File: src/rtl/approx_ha_array_mul_pipe.sv
// Pipelined unsigned WIDTH x WIDTH multiplier built from half-adder row pairs.
// The low pair columns can be swapped for OR-only sums (carry dropped). The
// exact product runs alongside, so every result also carries its error.
// Three register stages with a valid/ready handshake; bubbles collapse.

// One row pair: rows 2k (x_lo) and 2k+1 (x_hi) compressed into t/b_vec.
module approx_ha_pair #(
  parameter int WIDTH       = 8,
  parameter int APPROX_COLS = 4
) (
  input  logic [WIDTH-1:0] y,
  input  logic             x_lo,
  input  logic             x_hi,
  input  logic             approx_en,
  output logic [WIDTH:0]   t,
  output logic [WIDTH-2:0] b_vec
);
  // Column-wise half adders; approximated columns OR the bits and lose the carry.
  always_comb begin
    t     = '0;
    b_vec = '0;
    t[0]  = y[0] & x_lo;
    for (int c = 1; c < WIDTH; c++) begin
      if (approx_en && (c < APPROX_COLS)) begin
        t[c] = (y[c] & x_lo) | (y[c-1] & x_hi);
      end else begin
        t[c] = (y[c] & x_lo) ^ (y[c-1] & x_hi);
        if (c == WIDTH-1) t[WIDTH]  = (y[c] & x_lo) & (y[c-1] & x_hi);
        else              b_vec[c-1] = (y[c] & x_lo) & (y[c-1] & x_hi);
      end
    end
    // Top bit of the odd row has no partner; it rides in the b_vec MSB.
    b_vec[WIDTH-2] = y[WIDTH-1] & x_hi;
  end
endmodule

module approx_ha_array_mul_pipe #(
  parameter int WIDTH       = 8,
  parameter int APPROX_COLS = 4
) (
  input  logic               clk,
  input  logic               rst_n,
  input  logic               in_valid,
  output logic               in_ready,
  input  logic [WIDTH-1:0]   x,
  input  logic [WIDTH-1:0]   y,
  input  logic               approx_en,
  output logic               out_valid,
  input  logic               out_ready,
  output logic [2*WIDTH-1:0] prod,
  output logic [2*WIDTH-1:0] err
);
  localparam int NP = WIDTH / 2;
  localparam int PW = WIDTH + 2;

  logic [3:1] vld_pipe;
  logic [3:1] ld;
  logic       accept;

  // A stage loads when empty or when its successor moves on this cycle.
  assign ld[3]     = ~vld_pipe[3] | out_ready;
  assign ld[2]     = ~vld_pipe[2] | ld[3];
  assign ld[1]     = ~vld_pipe[1] | ld[2];
  assign in_ready  = rst_n & ld[1];
  assign accept    = in_valid & in_ready;
  assign out_valid = vld_pipe[3];

  // Stage 1 combinational: per-pair half-adder compression
  logic [NP-1:0][WIDTH:0]   t_c;
  logic [NP-1:0][WIDTH-2:0] bv_c;
  logic [NP-1:0][WIDTH:0]   t_q;
  logic [NP-1:0][WIDTH-2:0] bv_q;
  logic [WIDTH-1:0]         x_q, y_q;

  for (genvar k = 0; k < NP; k++) begin : g_pair
    approx_ha_pair #(.WIDTH(WIDTH), .APPROX_COLS(APPROX_COLS)) u_pair (
      .y         (y),
      .x_lo      (x[2*k]),
      .x_hi      (x[2*k+1]),
      .approx_en (approx_en),
      .t         (t_c[k]),
      .b_vec     (bv_c[k])
    );
  end

  // Stage 2 combinational: pair values t + (b_vec << 2)
  logic [NP-1:0][PW-1:0] pv_c;
  logic [NP-1:0][PW-1:0] pv_q;
  logic [2*WIDTH-1:0]    exact_q;

  for (genvar k = 0; k < NP; k++) begin : g_pv
    assign pv_c[k] = {1'b0, t_q[k]} + {1'b0, bv_q[k], 2'b00};
  end

  // Stage 3 combinational: weighted sum of pairs; fits in 2*WIDTH bits
  logic [2*WIDTH-1:0] sum_c;
  always_comb begin
    sum_c = '0;
    for (int k = 0; k < NP; k++)
      sum_c = sum_c + ({{(WIDTH-2){1'b0}}, pv_q[k]} << (2*k));
  end

  // Valid bits and output registers; reset flushes everything in flight.
  always_ff @(posedge clk) begin
    if (!rst_n) begin
      vld_pipe <= '0;
      prod     <= '0;
      err      <= '0;
    end else begin
      if (ld[1]) vld_pipe[1] <= accept;
      if (ld[2]) vld_pipe[2] <= vld_pipe[1];
      if (ld[3]) vld_pipe[3] <= vld_pipe[2];
      if (ld[3] && vld_pipe[2]) begin
        prod <= sum_c;
        err  <= exact_q - sum_c;
      end
    end
  end

  // Stage 1/2 data; only meaningful while the matching valid bit is set.
  always_ff @(posedge clk) begin
    if (accept) begin
      t_q  <= t_c;
      bv_q <= bv_c;
      x_q  <= x;
      y_q  <= y;
    end
    if (ld[2] && vld_pipe[1]) begin
      pv_q    <= pv_c;
      exact_q <= {{WIDTH{1'b0}}, x_q} * {{WIDTH{1'b0}}, y_q};
    end
  end
endmodule

File: config.mk
export PLATFORM = asap7
export DESIGN_NAME = approx_ha_array_mul_pipe
export DESIGN_NICKNAME = d
export VERILOG_FILES = /design/src/rtl/approx_ha_array_mul_pipe.sv
export SDC_FILE = /design/constraint.sdc
export NUM_CORES = 1
export LEC_CHECK = 0
export ABC_AREA = 1
export BUFFER_PORTS_ARGS = -buffer_cell BUFx2_ASAP7_75t_R
export CAP_MARGIN = 10
export CORE_UTILIZATION = 55
export CORNER = WC
export DETAILED_ROUTE_END_ITERATION = 7
export PLACE_DENSITY = 0.74
export SYNTH_ARGS = -nofsm -noshare
export SYNTH_HDL_FRONTEND = slang
export SYNTH_SLANG_ARGS = --single-unit
File: constraint.sdc
# times in ps, capacitances in fF
create_clock -name clk -period 2510 [get_ports clk]
set_input_delay 753 -clock clk [delete_from_list [all_inputs] [get_ports clk]]
set_output_delay 753 -clock clk [all_outputs]
set_load 2 [all_outputs]
# Word-level counts from Yosys, hierarchy flattened
# Cells that the tools add are included.
# Widths: inputs -> output; s select.
[totals] regBits=171 wordCells=187 in_bits=21
[op_classes] n_bitwise=140 muxes=12 mul=1 n_addsub=8 n_reduce_logical=2
[ops] op="$and 1x1->1" n=94
[ops] op="$add 9x9->10" n=4
[ops] op="$xor 1x1->1" n=28
[ops] op="$add 15x16->16" n=1
[ops] op="$mul 8x8->16" n=1
[ops] op="$sub 16x16->16" n=1
[ops] op="$add 13x14->15" n=1
[ops] op="$or 1x1->1" n=15
[ops] op="$add 10x12->13" n=1
[ops] op="$mux 1" n=12
[ops] op="$not 1->1" n=3
[ops] op="$logic_and 1x1->1" n=2

# Depth between registers and ports, before layout
# Gate-level depths: netlist of run 1.
[depth] word_depth=6 mapped_depth=23

# Cells and area by module
# Synthesis of run 1 repeated with hierarchy kept, for this count alone.
[unflattened] hier_cells=1452 hier_area_um2=178.926
[modules_own_cells] module="approx_ha_array_mul_pipe" n_inst=1 area_per_inst_um2=155.773 seq_area_each_um2=49.864 cells_each=1284
[modules_own_cells] module="approx_ha_pair" n_inst=4 area_per_inst_um2=5.788 seq_area_each_um2=0.000 cells_each=42

# Worst setup path after synthesis of run 1
# OpenSTA, ideal clock, no wires.
[synth_path] kind="input to output" from="input port rst_n" to="output port in_ready" path_stages=4 t_arrival_ps=930.6 t_required_ps=1757.0 path_slack_ps=826.4 n_path_buf=2 cell_sequence="BUFx2 > INVx1 > NOR2x1 > BUFx2"
[synth_between] elab_chain_cells=1
[synth_rtl] item="from (decl)" line_no="42" source="input logic rst_n,"
[synth_rtl] item="$and 1x1->1" line_no="64" source="assign in_ready = rst_n & ld[1];"
[synth_rtl] item="to (decl)" line_no="44" source="output logic in_ready,"
# Every way passes these cells.

# Final worst setup path of run 1
# Ends and elaborated chain as after synthesis.

==> report_table.html, run 1 <==
<table>
<tr><th>Metric</th><th>Value</th></tr>
<tr><th colspan="2">Outcome</th></tr>
<tr><td>Outcome</td><td>complete, no violations</td></tr>
<tr><th colspan="2">Worst setup path</th></tr>
<tr><td>R2r worst-path depth</td><td>20</td></tr>
<tr><td>Highest-delay cell along the critical path</td><td>NOR2x1</td></tr>
<tr><td>Worst flop-to-flop path endpoint</td><td>exact_q[13]</td></tr>
<tr><td>Worst setup path category</td><td>in2out</td></tr>
<tr><td>Setup crit end kind</td><td>primary output</td></tr>
<tr><td>Critical Path Max Stage Delay</td><td>95 ps</td></tr>
<tr><td>Reg-to-reg slack, setup</td><td>1437 ps</td></tr>
<tr><td>Most repeated library cell on the critical path</td><td>BUFx2</td></tr>
<tr><td>Required time of the worst setup path</td><td>1757 ps</td></tr>
<tr><td>Reg-to-reg critical path startpoint</td><td>y_q[3]</td></tr>
<tr><td>Worst path cell trace</td><td>BUFx2 -&gt; INVx1 -&gt; NOR2x1 -&gt; BUFx2</td></tr>
<tr><td>Sort of element at the start of the critical path</td><td>input pin</td></tr>
<tr><td>Arrival time of the worst setup path</td><td>1084 ps</td></tr>
<tr><td>Worst Path Max Fanout</td><td>28</td></tr>
<tr><th colspan="2">Synth</th></tr>
<tr><td>Leading post-synthesis cells by cell area</td><td>DFFHQNx1 30%, NOR2x1 9.5%, FAx1 9.3%</td></tr>
<tr><td>Sequential element share of the synthesized area</td><td>0.295</td></tr>
<tr><td>Cell type with the largest total area after synthesis</td><td>DFFHQNx1</td></tr>
<tr><td>Total nets after synthesis</td><td>1,500</td></tr>
<tr><td>Share of synthesized flip-flops with an asynchronous set or reset</td><td>0</td></tr>
<tr><td>Synth warn</td><td>1</td></tr>
<tr><td>Combined area of all synthesized cells</td><td>169 um^2</td></tr>
<tr><td>Flop and latch count out of synthesis</td><td>171</td></tr>
<tr><td>Cells after synthesis</td><td>1,402</td></tr>
<tr><td>Number of library cell types mapped by synthesis</td><td>41</td></tr>
<tr><td>Area fraction of the dominant cell type after synthesis</td><td>0.295</td></tr>
<tr><td>Post-synth top flop</td><td>DFFHQNx1</td></tr>
<tr><td>Mean instance size in the synthesized netlist</td><td>0.120 um^2</td></tr>
<tr><th colspan="2">Timing</th></tr>
<tr><td>Setup repair after global routing missed its margin</td><td>no</td></tr>
<tr><td>Peak clock frequency supported by timing</td><td>0.544 GHz</td></tr>
<tr><td>Slew of the pin with the lowest slew margin</td><td>254 ps</td></tr>
<tr><td>Pins Over Slew Limit</td><td>0</td></tr>
<tr><td>Final Cycle Share</td><td>0.732</td></tr>
<tr><td>Endpoints failing hold</td><td>0</td></tr>
<tr><td>Setup violations, final</td><td>0</td></tr>
<tr><td>Minimum clock period after layout</td><td>1837 ps</td></tr>
<tr><td>Worst Slack Setup Final</td><td>673 ps</td></tr>
<tr><td>Final Skew</td><td>9.60 ps</td></tr>
<tr><td>Slew Limit Headroom</td><td>0.206</td></tr>
<tr><td>Setup_tns</td><td>0 ps</td></tr>
<tr><th colspan="2">Run</th></tr>
<tr><td>Max-cap violations</td><td>0</td></tr>
<tr><th colspan="2">Hold path</th></tr>
<tr><td>Endpoint with the worst hold slack</td><td>t_q[15]</td></tr>
<tr><td>HP Class</td><td>reg2reg</td></tr>
<tr><td>Startpoint of the worst hold path</td><td>t_q[15]</td></tr>
<tr><td>WHS Path Cells</td><td>1</td></tr>
<tr><th colspan="2">Power and ir drop</th></tr>
<tr><td>Worst IR Drop VDD</td><td>1160 uV</td></tr>
<tr><td>Switching part of the total</td><td>0.464</td></tr>
<tr><td>Net switching power figure</td><td>206 uW</td></tr>
<tr><td>Part of the total power dissipated in sequential elements</td><td>0.215</td></tr>
<tr><td>Power per cell area</td><td>2490 nW/um^2</td></tr>
<tr><td>P_leak</td><td>1.94 uW</td></tr>
<tr><td>Clock network power share</td><td>0.142</td></tr>
<tr><td>Proportion of power drawn by combinational gates</td><td>0.642</td></tr>
<tr><td>Cell internal pwr</td><td>236 uW</td></tr>
<tr><td>Overall power after layout</td><td>445 uW</td></tr>
<tr><th colspan="2">Floorplan</th></tr>
<tr><td>Width of the die</td><td>19.5 um</td></tr>
<tr><td>Die Outline Area</td><td>381 um^2</td></tr>
<tr><td>Top-Level Pins</td><td>55</td></tr>
<tr><td>Num rows</td><td>64</td></tr>
<tr><td>Floorplan Core Area</td><td>301 um^2</td></tr>
<tr><td>Die height</td><td>19.5 um</td></tr>
<tr><td>Starting utilization of the core area</td><td>0.560</td></tr>
<tr><th colspan="2">Drt</th></tr>
<tr><td>Detailed-routing iteration count for the pre-antenna-repair pass</td><td>4</td></tr>
<tr><td>Vias post-DR</td><td>10,500</td></tr>
<tr><td>Routed length per placed instance</td><td>1.82 um</td></tr>
<tr><td>Post-DR vias/cell</td><td>6.78</td></tr>
<tr><td>Post-detailed-route count of antenna-violating nets</td><td>0</td></tr>
<tr><td>Number of DRC violations after detailed-routing iteration 0</td><td>223</td></tr>
<tr><td>Routed WL</td><td>2810 um</td></tr>
<tr><td>Count of unresolved DRC violations after routing</td><td>0</td></tr>
<tr><th colspan="2">CTS</th></tr>
<tr><td>Total number of H-tree levels</td><td>4</td></tr>
<tr><td>Clock root buffer master</td><td>BUFx4</td></tr>
<tr><td>Clock tree from TritonCTS</td><td>built</td></tr>
<tr><td>TritonCTS Buffers</td><td>17</td></tr>
<tr><td>Buffer depth of the longest clock path</td><td>2</td></tr>
<tr><td>Count of cells resized by post-cts repair</td><td>0</td></tr>
<tr><td>Number of buffers added for setup after CTS</td><td>0</td></tr>
<tr><td>Post-CTS Hold Fix Bufs</td><td>0</td></tr>
<tr><td>Clk sink count</td><td>171</td></tr>
<tr><td>Clock Latency Late Sink</td><td>128 ps</td></tr>
<tr><td>Clock slew at the register clock pins of the worst setup and hold paths</td><td>25 ps</td></tr>
<tr><th colspan="2">Placement</th></tr>
<tr><td>Place WS</td><td>684 ps</td></tr>
<tr><td>Detailed-placement wirelength estimate</td><td>2250 um</td></tr>
<tr><td>Number of buffers inserted by port buffering</td><td>54</td></tr>
<tr><td>Post-detailed-placement cell area</td><td>171 um^2</td></tr>
<tr><td>Final Wtd Congestion</td><td>0.572</td></tr>
<tr><td>Placed Cells incl. Taps</td><td>1,517</td></tr>
<tr><th colspan="2">Final layout</th></tr>
<tr><td>Final layout net count</td><td>1,506</td></tr>
<tr><td>Diode insertion count for antenna repair</td><td>0</td></tr>
<tr><td>Post-route non-filler standard cell count</td><td>1,549</td></tr>
<tr><td>Area added between synthesis and finish</td><td>5.70%</td></tr>
<tr><td>Post-route standard cell area excluding fillers</td><td>178 um^2</td></tr>
<tr><td>Fraction of layout cells with a size suffix above 1</td><td>0.222</td></tr>
<tr><th colspan="2">Global route</th></tr>
<tr><td>Number of global-route vias before repair</td><td>9,871</td></tr>
<tr><td>Pin count of the biggest net entering global routing</td><td>64</td></tr>
<tr><td>Wire length of the first global-routing pass</td><td>4700 um</td></tr>
<tr><td>Total routing resource utilization after global routing</td><td>0.0932</td></tr>
<tr><td>Remaining global-route overflow</td><td>0</td></tr>
</table>
==> kinds of logic (layout without fill, tap and decap cells) <==
kind of cell,after synthesis,after routing,share of synthesized area
compound gates,344,344,0.221
flops,171,171,0.295
xor+xnor,68,68,0.0651
buf+inv,351,370,0.106
simple gates,386,386,0.215
fa+ha+maj,82,82,0.0970
==> how the worst max path moves through the flow <==
stage / end / cells past startpoint / slack [ps] / startpoint
global route: in_ready / 4 / 653 / rst_n
CTS: in_ready / 4 / 683 / rst_n
finish: in_ready / 4 / 673 / rst_n
global placement: in_ready / 4 / 688 / rst_n
detailed placement: in_ready / 4 / 684 / rst_n
floorplan: in_ready / 4 / 826 / rst_n
==> cells in the final DEF (no fill, tap or decap), types with 4 or more instances in the layout <==
master | synthesis | final
AOI21x1 | 62 | 62
AND2x2 | 61 | 61
OA211x2 | 4 | 4
BUFx10 | 0 | 16
AO32x1 | 4 | 4
XOR2x1 | 4 | 4
BUFx2 | 66 | 61
NAND2x2 | 12 | 12
FAx1 | 77 | 77
AO22x1 | 30 | 30
MAJx2 | 5 | 5
DFFHQNx1 | 171 | 171
NOR2x1 | 183 | 183
XNOR2x2 | 8 | 8
NAND3x1 | 11 | 11
NAND2x1 | 58 | 58
BUFx24 | 0 | 4
NOR3x1 | 4 | 4
INVx2 | 5 | 7
AO21x1 | 101 | 101
AND3x1 | 18 | 18
INVx1 | 271 | 268
OA21x2 | 63 | 63
OR3x1 | 19 | 19
AND4x1 | 11 | 11
XOR2x2 | 54 | 54
AOI22x1 | 4 | 4
OAI21x1 | 59 | 59
OAI22x1 | 13 | 13
==> cell type report <==
cell class | count | area (um^2)
inverter | 278 | 12.4
clock buffer | 23 | 5.26
clock inverter | 9 | 1.78
timing repair buffer | 60 | 4.42
sequential | 171 | 49.9
fill | 1613 | 123
tap | 128 | 3.73
multi-input combinational | 880 | 101
==> sequential cells by signal (all words and copies together) (netlist names) <==
signal	flops
bv_q	28
err	16
exact_q	16
prod	16
pv_q	40
t_q	36
vld_pipe	3
x_q	8
y_q	8
==> worst max-delay path: cells and delay by family <==
family | cells | cell delay [ps]
buffers and inverters | 3 | 224
and+or+nand+nor | 1 | 95
==> power groups by stage <==
| stage | Clock, uW | Combinational (uW) | Sequential, uW |
|---|---|---|---|
| after detailed placement | 0 | 287 | 98.1 |
| final | 63.2 | 286 | 95.8 |
| after CTS | 63.7 | 288 | 95.9 |
| after global placement | 0 | 284 | 97.9 |
| after global routing | 65.7 | 303 | 96.7 |
| after floorplan | 0 | 267 | 93.6 |
==> cells in the mapped netlist (2+ instances only) <==
cell type / n
AND2x2: 61
AND3x1: 18
AND4x1: 11
AND5x1: 2
AO21x1: 101
AO221x1: 2
AO22x1: 30
AO32x1: 4
AOI211x1: 2
AOI21x1: 62
AOI22x1: 4
BUFx2: 66
BUFx3: 4
BUFx6f: 2
DFFHQNx1: 171
FAx1: 77
INVx1: 271
INVx2: 5
MAJx2: 5
NAND2x1: 58
NAND2x2: 12
NAND3x1: 11
NOR2x1: 183
NOR2x2: 3
NOR3x1: 4
OA211x2: 4
OA21x2: 63
OAI21x1: 59
OAI22x1: 13
OR3x1: 19
XNOR2x1: 2
XNOR2x2: 8
XOR2x1: 4
XOR2x2: 54
==> per-layer routing <==
metal | track usage | wire length (um) | vias up
M3 | 0.187 | 1400 | 383
M4 | 0.0211 | 223 | 21
M5 | 0.0122 | 24 | 0
M6 | 0 | 0 | 0
M2 | 0.232 | 1170 | 5883
M7 | 0 | 0 | -
M1 | - | - | 4213
==> metrics by stage <==
stage	hold slack [ps]	utilization
final	76.1	0.592
after global routing	78.2	0.592
after CTS	76.7	0.592
after detailed placement	76.7	0.568
after global placement	76.2	0.568
after floorplan	74.1	-
Power figures use the tool's default switching activity.
==> run 2: changes to the inputs <==
--- a/config.mk
+++ b/config.mk
@@ -5,13 +5,13 @@
 export SDC_FILE = /design/constraint.sdc
 export NUM_CORES = 1
 export LEC_CHECK = 0
-export ABC_AREA = 1
+export ABC_AREA = 0
 export BUFFER_PORTS_ARGS = -buffer_cell BUFx2_ASAP7_75t_R
 export CAP_MARGIN = 10
 export CORE_UTILIZATION = 55
 export CORNER = WC
 export DETAILED_ROUTE_END_ITERATION = 7
-export PLACE_DENSITY = 0.74
+export PLACE_DENSITY = 0.77
 export SYNTH_ARGS = -nofsm -noshare
 export SYNTH_HDL_FRONTEND = slang
 export SYNTH_SLANG_ARGS = --single-unit
==> constraint.sdc (replaced) <==
# times in ps, capacitances in fF
create_clock -name clk -period 1490 [get_ports clk]
set_input_delay 447 -clock clk [delete_from_list [all_inputs] [get_ports clk]]
set_output_delay 447 -clock clk [all_outputs]
set_load 2 [all_outputs]
==> report_table.html, run 2 <==
<table>
<tr><th>Metric</th><th>Value</th></tr>
<tr><th colspan="2">Synth</th></tr>
<tr><td>Combined area of all synthesized cells</td><td>167 um^2</td></tr>
<tr><td>Flop and latch count out of synthesis</td><td>171</td></tr>
<tr><td>Synth cell count leaders</td><td>201 x INVx1, 171 x DFFHQNx1, 108 x NOR2x1</td></tr>
<tr><td>Top-count cell post-synth</td><td>INVx1</td></tr>
<tr><td>Leading post-synthesis cells by cell area</td><td>DFFHQNx1 30%, FAx1 9.4%, XNOR2x2 6.9%</td></tr>
<tr><td>Synth warn</td><td>1</td></tr>
<tr><td>Post-synth top flop</td><td>DFFHQNx1</td></tr>
<tr><td>Number of library cell types mapped by synthesis</td><td>46</td></tr>
<tr><td>Sequential element share of the synthesized area</td><td>0.299</td></tr>
<tr><td>Share of synthesized flip-flops with an asynchronous set or reset</td><td>0</td></tr>
<tr><td>Area fraction of the dominant cell type after synthesis</td><td>0.299</td></tr>
<tr><td>Mean instance size in the synthesized netlist</td><td>0.125 um^2</td></tr>
<tr><td>Cell type with the largest total area after synthesis</td><td>DFFHQNx1</td></tr>
<tr><td>Total nets after synthesis</td><td>1,433</td></tr>
<tr><td>Cells after synthesis</td><td>1,335</td></tr>
<tr><th colspan="2">Drt</th></tr>
<tr><td>Vias post-DR</td><td>10,525</td></tr>
<tr><td>Post-DR vias/cell</td><td>7.24</td></tr>
<tr><td>Routed WL</td><td>2830 um</td></tr>
<tr><td>Routed length per placed instance</td><td>1.94 um</td></tr>
<tr><td>Post-detailed-route count of antenna-violating nets</td><td>0</td></tr>
<tr><td>DR WL M4</td><td>271 um</td></tr>
<tr><td>Count of unresolved DRC violations after routing</td><td>0</td></tr>
<tr><td>Detailed-routing iteration count for the pre-antenna-repair pass</td><td>4</td></tr>
<tr><td>Number of DRC violations after detailed-routing iteration 0</td><td>338</td></tr>
<tr><td>WL M3</td><td>1360 um</td></tr>
<tr><td>M2 Wirelength</td><td>1160 um</td></tr>
<tr><th colspan="2">Outcome</th></tr>
<tr><td>Outcome</td><td>complete, no violations</td></tr>
<tr><th colspan="2">Hold path</th></tr>
<tr><td>Startpoint of the worst hold path</td><td>t_q[12]</td></tr>
<tr><td>HP Class</td><td>reg2reg</td></tr>
<tr><td>Endpoint with the worst hold slack</td><td>t_q[12]</td></tr>
<tr><td>WHS Path Cells</td><td>1</td></tr>
<tr><th colspan="2">Placement</th></tr>
<tr><td>Detailed-placement wirelength estimate</td><td>2100 um</td></tr>
<tr><td>Final Wtd Congestion</td><td>0.561</td></tr>
<tr><td>Place WS</td><td>346 ps</td></tr>
<tr><td>Number of buffers inserted by port buffering</td><td>54</td></tr>
<tr><th colspan="2">Timing</th></tr>
<tr><td>Endpoints failing hold</td><td>0</td></tr>
<tr><td>Worst Hold Margin</td><td>77.0 ps</td></tr>
<tr><td>Minimum clock period after layout</td><td>1149 ps</td></tr>
<tr><td>Slew Limit Headroom</td><td>0.0710</td></tr>
<tr><td>Setup repair after global routing missed its margin</td><td>no</td></tr>
<tr><td>Peak clock frequency supported by timing</td><td>0.870 GHz</td></tr>
<tr><td>Slew of the pin with the lowest slew margin</td><td>297 ps</td></tr>
<tr><td>Setup violations, final</td><td>0</td></tr>
<tr><td>Final Cycle Share</td><td>0.771</td></tr>
<tr><td>Final Skew</td><td>10.8 ps</td></tr>
<tr><td>Pins Over Slew Limit</td><td>0</td></tr>
<tr><td>Setup_tns</td><td>0 ps</td></tr>
<tr><td>Worst Slack Setup Final</td><td>341 ps</td></tr>
<tr><th colspan="2">Power and ir drop</th></tr>
<tr><td>P_leak</td><td>1.95 uW</td></tr>
<tr><td>Power per cell area</td><td>4140 nW/um^2</td></tr>
<tr><td>Worst IR Drop VDD</td><td>1920 uV</td></tr>
<tr><th colspan="2">Global route</th></tr>
<tr><td>Wire length of the first global-routing pass</td><td>4680 um</td></tr>
<tr><td>Number of global-route vias before repair</td><td>9,706</td></tr>
<tr><td>Remaining global-route overflow</td><td>0</td></tr>
<tr><td>Total routing resource utilization after global routing</td><td>0.0926</td></tr>
<tr><td>Pin count of the biggest net entering global routing</td><td>60</td></tr>
<tr><th colspan="2">Final layout</th></tr>
<tr><td>Most common cell after layout, fill and taps aside</td><td>INVx1</td></tr>
<tr><td>Final Core Density</td><td>0.585</td></tr>
<tr><td>Leading cell types in the layout, fill and taps excluded</td><td>201 x INVx1, 171 x DFFHQNx1, 108 x NOR2x1</td></tr>
<tr><td>Diode insertion count for antenna repair</td><td>0</td></tr>
<tr><td>Top flop regs</td><td>pv_q: 40 flops, t_q: 36 flops, bv_q: 28 flops</td></tr>
<tr><td>Final layout net count</td><td>1,411</td></tr>
<tr><td>Fraction of layout cells with a size suffix above 1</td><td>0.328</td></tr>
<tr><td>Register with the most flip-flops</td><td>pv_q</td></tr>
<tr><td>Number of flip-flops under the largest register name</td><td>40</td></tr>
<tr><td>Area added between synthesis and finish</td><td>5.11%</td></tr>
<tr><th colspan="2">CTS</th></tr>
<tr><td>Number of buffers added for setup after CTS</td><td>0</td></tr>
<tr><td>Clock root buffer master</td><td>BUFx4</td></tr>
<tr><td>Post-CTS Hold Fix Bufs</td><td>0</td></tr>
<tr><td>Clock slew at the register clock pins of the worst setup and hold paths</td><td>28 ps</td></tr>
<tr><td>Clk sink count</td><td>171</td></tr>
<tr><td>Count of cells resized by post-cts repair</td><td>0</td></tr>
<tr><td>Clock Latency Late Sink</td><td>129 ps</td></tr>
<tr><td>Clock tree from TritonCTS</td><td>built</td></tr>
<tr><td>Total number of H-tree levels</td><td>4</td></tr>
<tr><td>TritonCTS Buffers</td><td>17</td></tr>
<tr><td>Buffer depth of the longest clock path</td><td>2</td></tr>
<tr><th colspan="2">Floorplan</th></tr>
<tr><td>Top-Level Pins</td><td>55</td></tr>
<tr><td>Floorplan Core Area</td><td>300 um^2</td></tr>
<tr><td>Die height</td><td>19.4 um</td></tr>
<tr><td>Num rows</td><td>64</td></tr>
<tr><td>Starting utilization of the core area</td><td>0.557</td></tr>
<tr><td>Width of the die</td><td>19.4 um</td></tr>
<tr><td>Die Outline Area</td><td>377 um^2</td></tr>
<tr><th colspan="2">Worst setup path</th></tr>
<tr><td>Reg-to-reg critical path startpoint</td><td>y_q[2]</td></tr>
<tr><td>Arrival time of the worst setup path</td><td>1252 ps</td></tr>
<tr><td>Setup crit end kind</td><td>flop</td></tr>
<tr><td>Sort of element at the start of the critical path</td><td>flop</td></tr>
<tr><td>Worst flop-to-flop path endpoint</td><td>exact_q[15]</td></tr>
<tr><td>R2r worst-path depth</td><td>22</td></tr>
<tr><td>Worst Path Max Fanout</td><td>10</td></tr>
<tr><td>Worst setup path category</td><td>reg2reg</td></tr>
<tr><td>Reg-to-reg slack, setup</td><td>341 ps</td></tr>
<tr><td>Required time of the worst setup path</td><td>1593 ps</td></tr>
<tr><th colspan="2">Run</th></tr>
<tr><td>Max-cap violations</td><td>0</td></tr>
</table>
-- run 2: cell count changes in the layout (fill, tap and decap cells not counted), moves of 23 or more --
cell / delta
AND3x1: +35
AO22x1: -28
AOI21x1: -42
INVx1: -67
NOR2x1: -75
OA211x2: +41
OAI21x1: -43
OR3x1: +23
XNOR2x2: +64
-- run 2: stage by stage --
step / instances / cell area, um^2 / power (uW)
after floorplan: 1335 / 167 / 587
after global placement: 1422 / 168 / 618
after detailed placement: 1422 / 168 / 624
after CTS: 1454 / 175 / 729
after global routing: 1454 / 175 / 754
final: 1454 / 175 / 726
-- run 2: worst max path at each step --
| stage | start | endpoint | slack [ps] | cells after the start |
|---|---|---|---|---|
| final | y_q[2] | exact_q[15] | 341 | 22 |
| after CTS | y_q[2] | exact_q[15] | 337 | 22 |
| after detailed placement | y_q[2] | exact_q[15] | 346 | 22 |
| after floorplan | y_q[2] | exact_q[14] | 415 | 22 |
| after global placement | y_q[2] | exact_q[15] | 361 | 22 |
| after global routing | x_q[2] | exact_q[15] | 300 | 18 |
-- run 2: report_power, final --
| group | switching [uW] | leakage (uW) | internal, uW |
|---|---|---|---|
| Combinational | 202 | 1.32 | 260 |
| Clock | 48.3 | 0.128 | 58.4 |
| Sequential | 20.2 | 0.498 | 134 |
-- run 2: cells by family after synthesis --
family / count (synthesis) / synth area share
simple gates: 381 / 0.207
buf+inv: 305 / 0.0985
compound gates: 266 / 0.176
flops: 171 / 0.299
xor+xnor: 108 / 0.104
fa+ha+maj: 104 / 0.115
-- run 2: layout make-up --
type                       instances  area (um^2)
multi-input combinational        859          100
timing repair buffer              62         4.61
tap                              128         3.73
sequential                       171         49.9
clock buffer                      20         4.68
clock inverter                    12         3.09
inverter                         202         8.85
fill                            1498          124
-- run 2: routing by layer --
layer	vias to the layer above	part of all wire	GRT usage
M1	4072	-	-
M7	-	0	0
M3	587	0.48	0.177
M4	29	0.096	0.0181
M6	0	0	0
M2	5837	0.41	0.241
M5	0	0.010	0.0139
-- run 2: worst max-delay path, cell delays in order, from the launching register on --
cell and delay, ps:
DFFHQNx1 141, OR2x2 65, OR3x1 48, INVx1 23, FAx1 101, XOR2x2 70, FAx1 59, INVx1 30
FAx1 32, INVx1 25, FAx1 37, INVx1 30, FAx1 41, MAJx2 53, MAJx2 48, MAJx2 46
MAJx2 53, OA21x2 41, OA21x2 38, OAI22x1 28, MAJx2 41, AO221x1 37, OA21x2 34
==> run 3: changes to the inputs <==
--- a/config.mk
+++ b/config.mk
@@ -11,7 +11,7 @@
 export CORE_UTILIZATION = 55
 export CORNER = WC
 export DETAILED_ROUTE_END_ITERATION = 7
-export PLACE_DENSITY = 0.77
+export PLACE_DENSITY = 0.74
 export SYNTH_ARGS = -nofsm -noshare
 export SYNTH_HDL_FRONTEND = slang
 export SYNTH_SLANG_ARGS = --single-unit
==> constraint.sdc (replaced) <==
# times in ps, capacitances in fF
create_clock -name clk -period 1110 [get_ports clk]
set_input_delay 333 -clock clk [delete_from_list [all_inputs] [get_ports clk]]
set_output_delay 333 -clock clk [all_outputs]
set_load 2 [all_outputs]
==> report_table.html, run 3 (synthesis results as in run 2) <==
<table>
<tr><th>Metric</th><th>Value</th></tr>
<tr><th colspan="2">Worst setup path</th></tr>
<tr><td>Worst setup path category</td><td>reg2reg</td></tr>
<tr><td>Worst Path Max Fanout</td><td>9</td></tr>
<tr><td>Setup crit end kind</td><td>flop</td></tr>
<tr><td>Reg-to-reg critical path startpoint</td><td>y_q[2]</td></tr>
<tr><td>Sort of element at the start of the critical path</td><td>flop</td></tr>
<tr><td>Crit. Startpoint</td><td>y_q[2]</td></tr>
<tr><td>Required time of the worst setup path</td><td>1214 ps</td></tr>
<tr><td>Arrival time of the worst setup path</td><td>1174 ps</td></tr>
<tr><th colspan="2">Floorplan</th></tr>
<tr><td>Width of the die</td><td>19.4 um</td></tr>
<tr><td>Die Outline Area</td><td>377 um^2</td></tr>
<tr><td>Top-Level Pins</td><td>55</td></tr>
<tr><td>Floorplan Core Area</td><td>300 um^2</td></tr>
<tr><td>Num rows</td><td>64</td></tr>
<tr><td>Starting utilization of the core area</td><td>0.557</td></tr>
<tr><td>Die height</td><td>19.4 um</td></tr>
<tr><th colspan="2">Final layout</th></tr>
<tr><td>Area added between synthesis and finish</td><td>5.76%</td></tr>
<tr><td>Final layout net count</td><td>1,439</td></tr>
<tr><td>Top flop regs</td><td>pv_q: 40 flops, t_q: 36 flops, bv_q: 28 flops</td></tr>
<tr><td>Fraction of layout cells with a size suffix above 1</td><td>0.342</td></tr>
<tr><td>Register with the most flip-flops</td><td>pv_q</td></tr>
<tr><td>Leading cell types in the layout, fill and taps excluded</td><td>201 x INVx1, 170 x DFFHQNx1, 108 x NOR2x1</td></tr>
<tr><td>Diode insertion count for antenna repair</td><td>0</td></tr>
<tr><td>Number of flip-flops under the largest register name</td><td>40</td></tr>
<tr><td>Most common cell after layout, fill and taps aside</td><td>INVx1</td></tr>
<tr><th colspan="2">Hold path</th></tr>
<tr><td>Startpoint of the worst hold path</td><td>t_q[12]</td></tr>
<tr><td>HP Class</td><td>reg2reg</td></tr>
<tr><th colspan="2">Power and ir drop</th></tr>
<tr><td>P_leak</td><td>1.96 uW</td></tr>
<tr><td>Power per cell area</td><td>5500 nW/um^2</td></tr>
<tr><td>Overall power after layout</td><td>971 uW</td></tr>
<tr><td>Worst IR Drop VDD</td><td>2620 uV</td></tr>
<tr><th colspan="2">CTS</th></tr>
<tr><td>Clk sink count</td><td>171</td></tr>
<tr><td>Clock slew at the register clock pins of the worst setup and hold paths</td><td>29 ps</td></tr>
<tr><td>Clock tree from TritonCTS</td><td>built</td></tr>
<tr><td>Post-CTS Hold Fix Bufs</td><td>0</td></tr>
<tr><td>TritonCTS Buffers</td><td>17</td></tr>
<tr><td>Clock Latency Late Sink</td><td>127 ps</td></tr>
<tr><td>Clock root buffer master</td><td>BUFx4</td></tr>
<tr><td>Total number of H-tree levels</td><td>4</td></tr>
<tr><td>Buffer depth of the longest clock path</td><td>2</td></tr>
<tr><th colspan="2">Placement</th></tr>
<tr><td>Number of buffers inserted by port buffering</td><td>54</td></tr>
<tr><td>Detailed-placement wirelength estimate</td><td>2180 um</td></tr>
<tr><td>Final Wtd Congestion</td><td>0.550</td></tr>
<tr><td>Place WS</td><td>21.2 ps</td></tr>
<tr><th colspan="2">Outcome</th></tr>
<tr><td>Outcome</td><td>complete, no violations</td></tr>
<tr><th colspan="2">Drt</th></tr>
<tr><td>Number of DRC violations after detailed-routing iteration 0</td><td>366</td></tr>
<tr><td>Post-detailed-route count of antenna-violating nets</td><td>0</td></tr>
<tr><td>Detailed-routing iteration count for the pre-antenna-repair pass</td><td>4</td></tr>
<tr><td>Count of unresolved DRC violations after routing</td><td>0</td></tr>
<tr><td>Routed length per placed instance</td><td>1.95 um</td></tr>
<tr><td>Post-DR vias/cell</td><td>7.19</td></tr>
<tr><td>Routed WL</td><td>2890 um</td></tr>
<tr><td>Vias post-DR</td><td>10,643</td></tr>
<tr><th colspan="2">Timing</th></tr>
<tr><td>Slew Limit Headroom</td><td>0.163</td></tr>
<tr><td>Endpoints failing hold</td><td>0</td></tr>
<tr><td>Setup_tns</td><td>0 ps</td></tr>
<tr><td>Final Cycle Share</td><td>0.964</td></tr>
<tr><td>Worst Hold Margin</td><td>76.0 ps</td></tr>
<tr><td>Pins Over Slew Limit</td><td>0</td></tr>
<tr><td>Worst Slack Setup Final</td><td>40.1 ps</td></tr>
<tr><td>Setup violations, final</td><td>0</td></tr>
<tr><td>Minimum clock period after layout</td><td>1070 ps</td></tr>
<tr><td>Peak clock frequency supported by timing</td><td>0.935 GHz</td></tr>
<tr><td>Slew of the pin with the lowest slew margin</td><td>268 ps</td></tr>
<tr><td>Final Skew</td><td>9.33 ps</td></tr>
<tr><th colspan="2">Global route</th></tr>
<tr><td>Pin count of the biggest net entering global routing</td><td>49</td></tr>
<tr><td>Wire length of the first global-routing pass</td><td>4830 um</td></tr>
<tr><td>Total routing resource utilization after global routing</td><td>0.0955</td></tr>
<tr><td>Number of global-route vias before repair</td><td>9,819</td></tr>
<tr><td>Remaining global-route overflow</td><td>0</td></tr>
<tr><th colspan="2">Run</th></tr>
<tr><td>Max-cap violations</td><td>0</td></tr>
</table>
## run 3: timing repair
item                                    CTS  global route
gates resized for setup                   0             1
hold endpoints to repair                  0             0
setup buffers                             0             5
endpoints found under the setup margin    0             2
## run 3: stage by stage
step	instances	utilization	area, um^2
finish	1481	0.589	176
detailed placement	1445	0.565	169
global route	1481	0.589	176
CTS	1476	0.588	176
global placement	1445	0.565	169
floorplan	1335	-	167
## run 3: worst paths after layout
kind	to	slack, ps	cells after the start
min	t_q[12]	76	1
max reg2reg	exact_q[15]	40	19
max	exact_q[15]	40	19
min reg2reg	t_q[12]	76	1
## run 3: metal layers
layer / wire, um / track usage
M7: 0 / 0
M6: 0 / 0
M5: 16 / 0.00952
M4: 246 / 0.0222
M3: 1410 / 0.187
M2: 1220 / 0.245
## run 3: where the power goes
part	internal, uW	switching (uW)	total, uW
sequential	180	22.4	203
combinational	355	281	637
clock	67.6	63.0	131
total	603	366	971
## run 3: worst max-delay path, stage by stage (launching register included)
cell and delay [ps]:
DFFHQNx1 83, BUFx3 51, NOR2x1 30, FAx1 93, XOR2x2 69, FAx1 59
INVx1 30, FAx1 123, INVx1 43, FAx1 48, MAJx2 54, MAJx2 48
MAJx2 45, MAJx2 52, OA21x2 40, OA21x2 38, OAI22x1 28, MAJx2 40
AO221x1 35, OA21x2 33
## run 3: final cells by class
cell class | count | area (um^2)
Fill cell | 1549 | 123
Sequential cell | 171 | 49.9
Clock buffer | 20 | 4.13
Multi-Input combinational cell | 859 | 100
Tap cell | 128 | 3.73
Clock inverter | 11 | 2.51
Timing Repair Buffer | 90 | 6.81
Inverter | 202 | 8.85
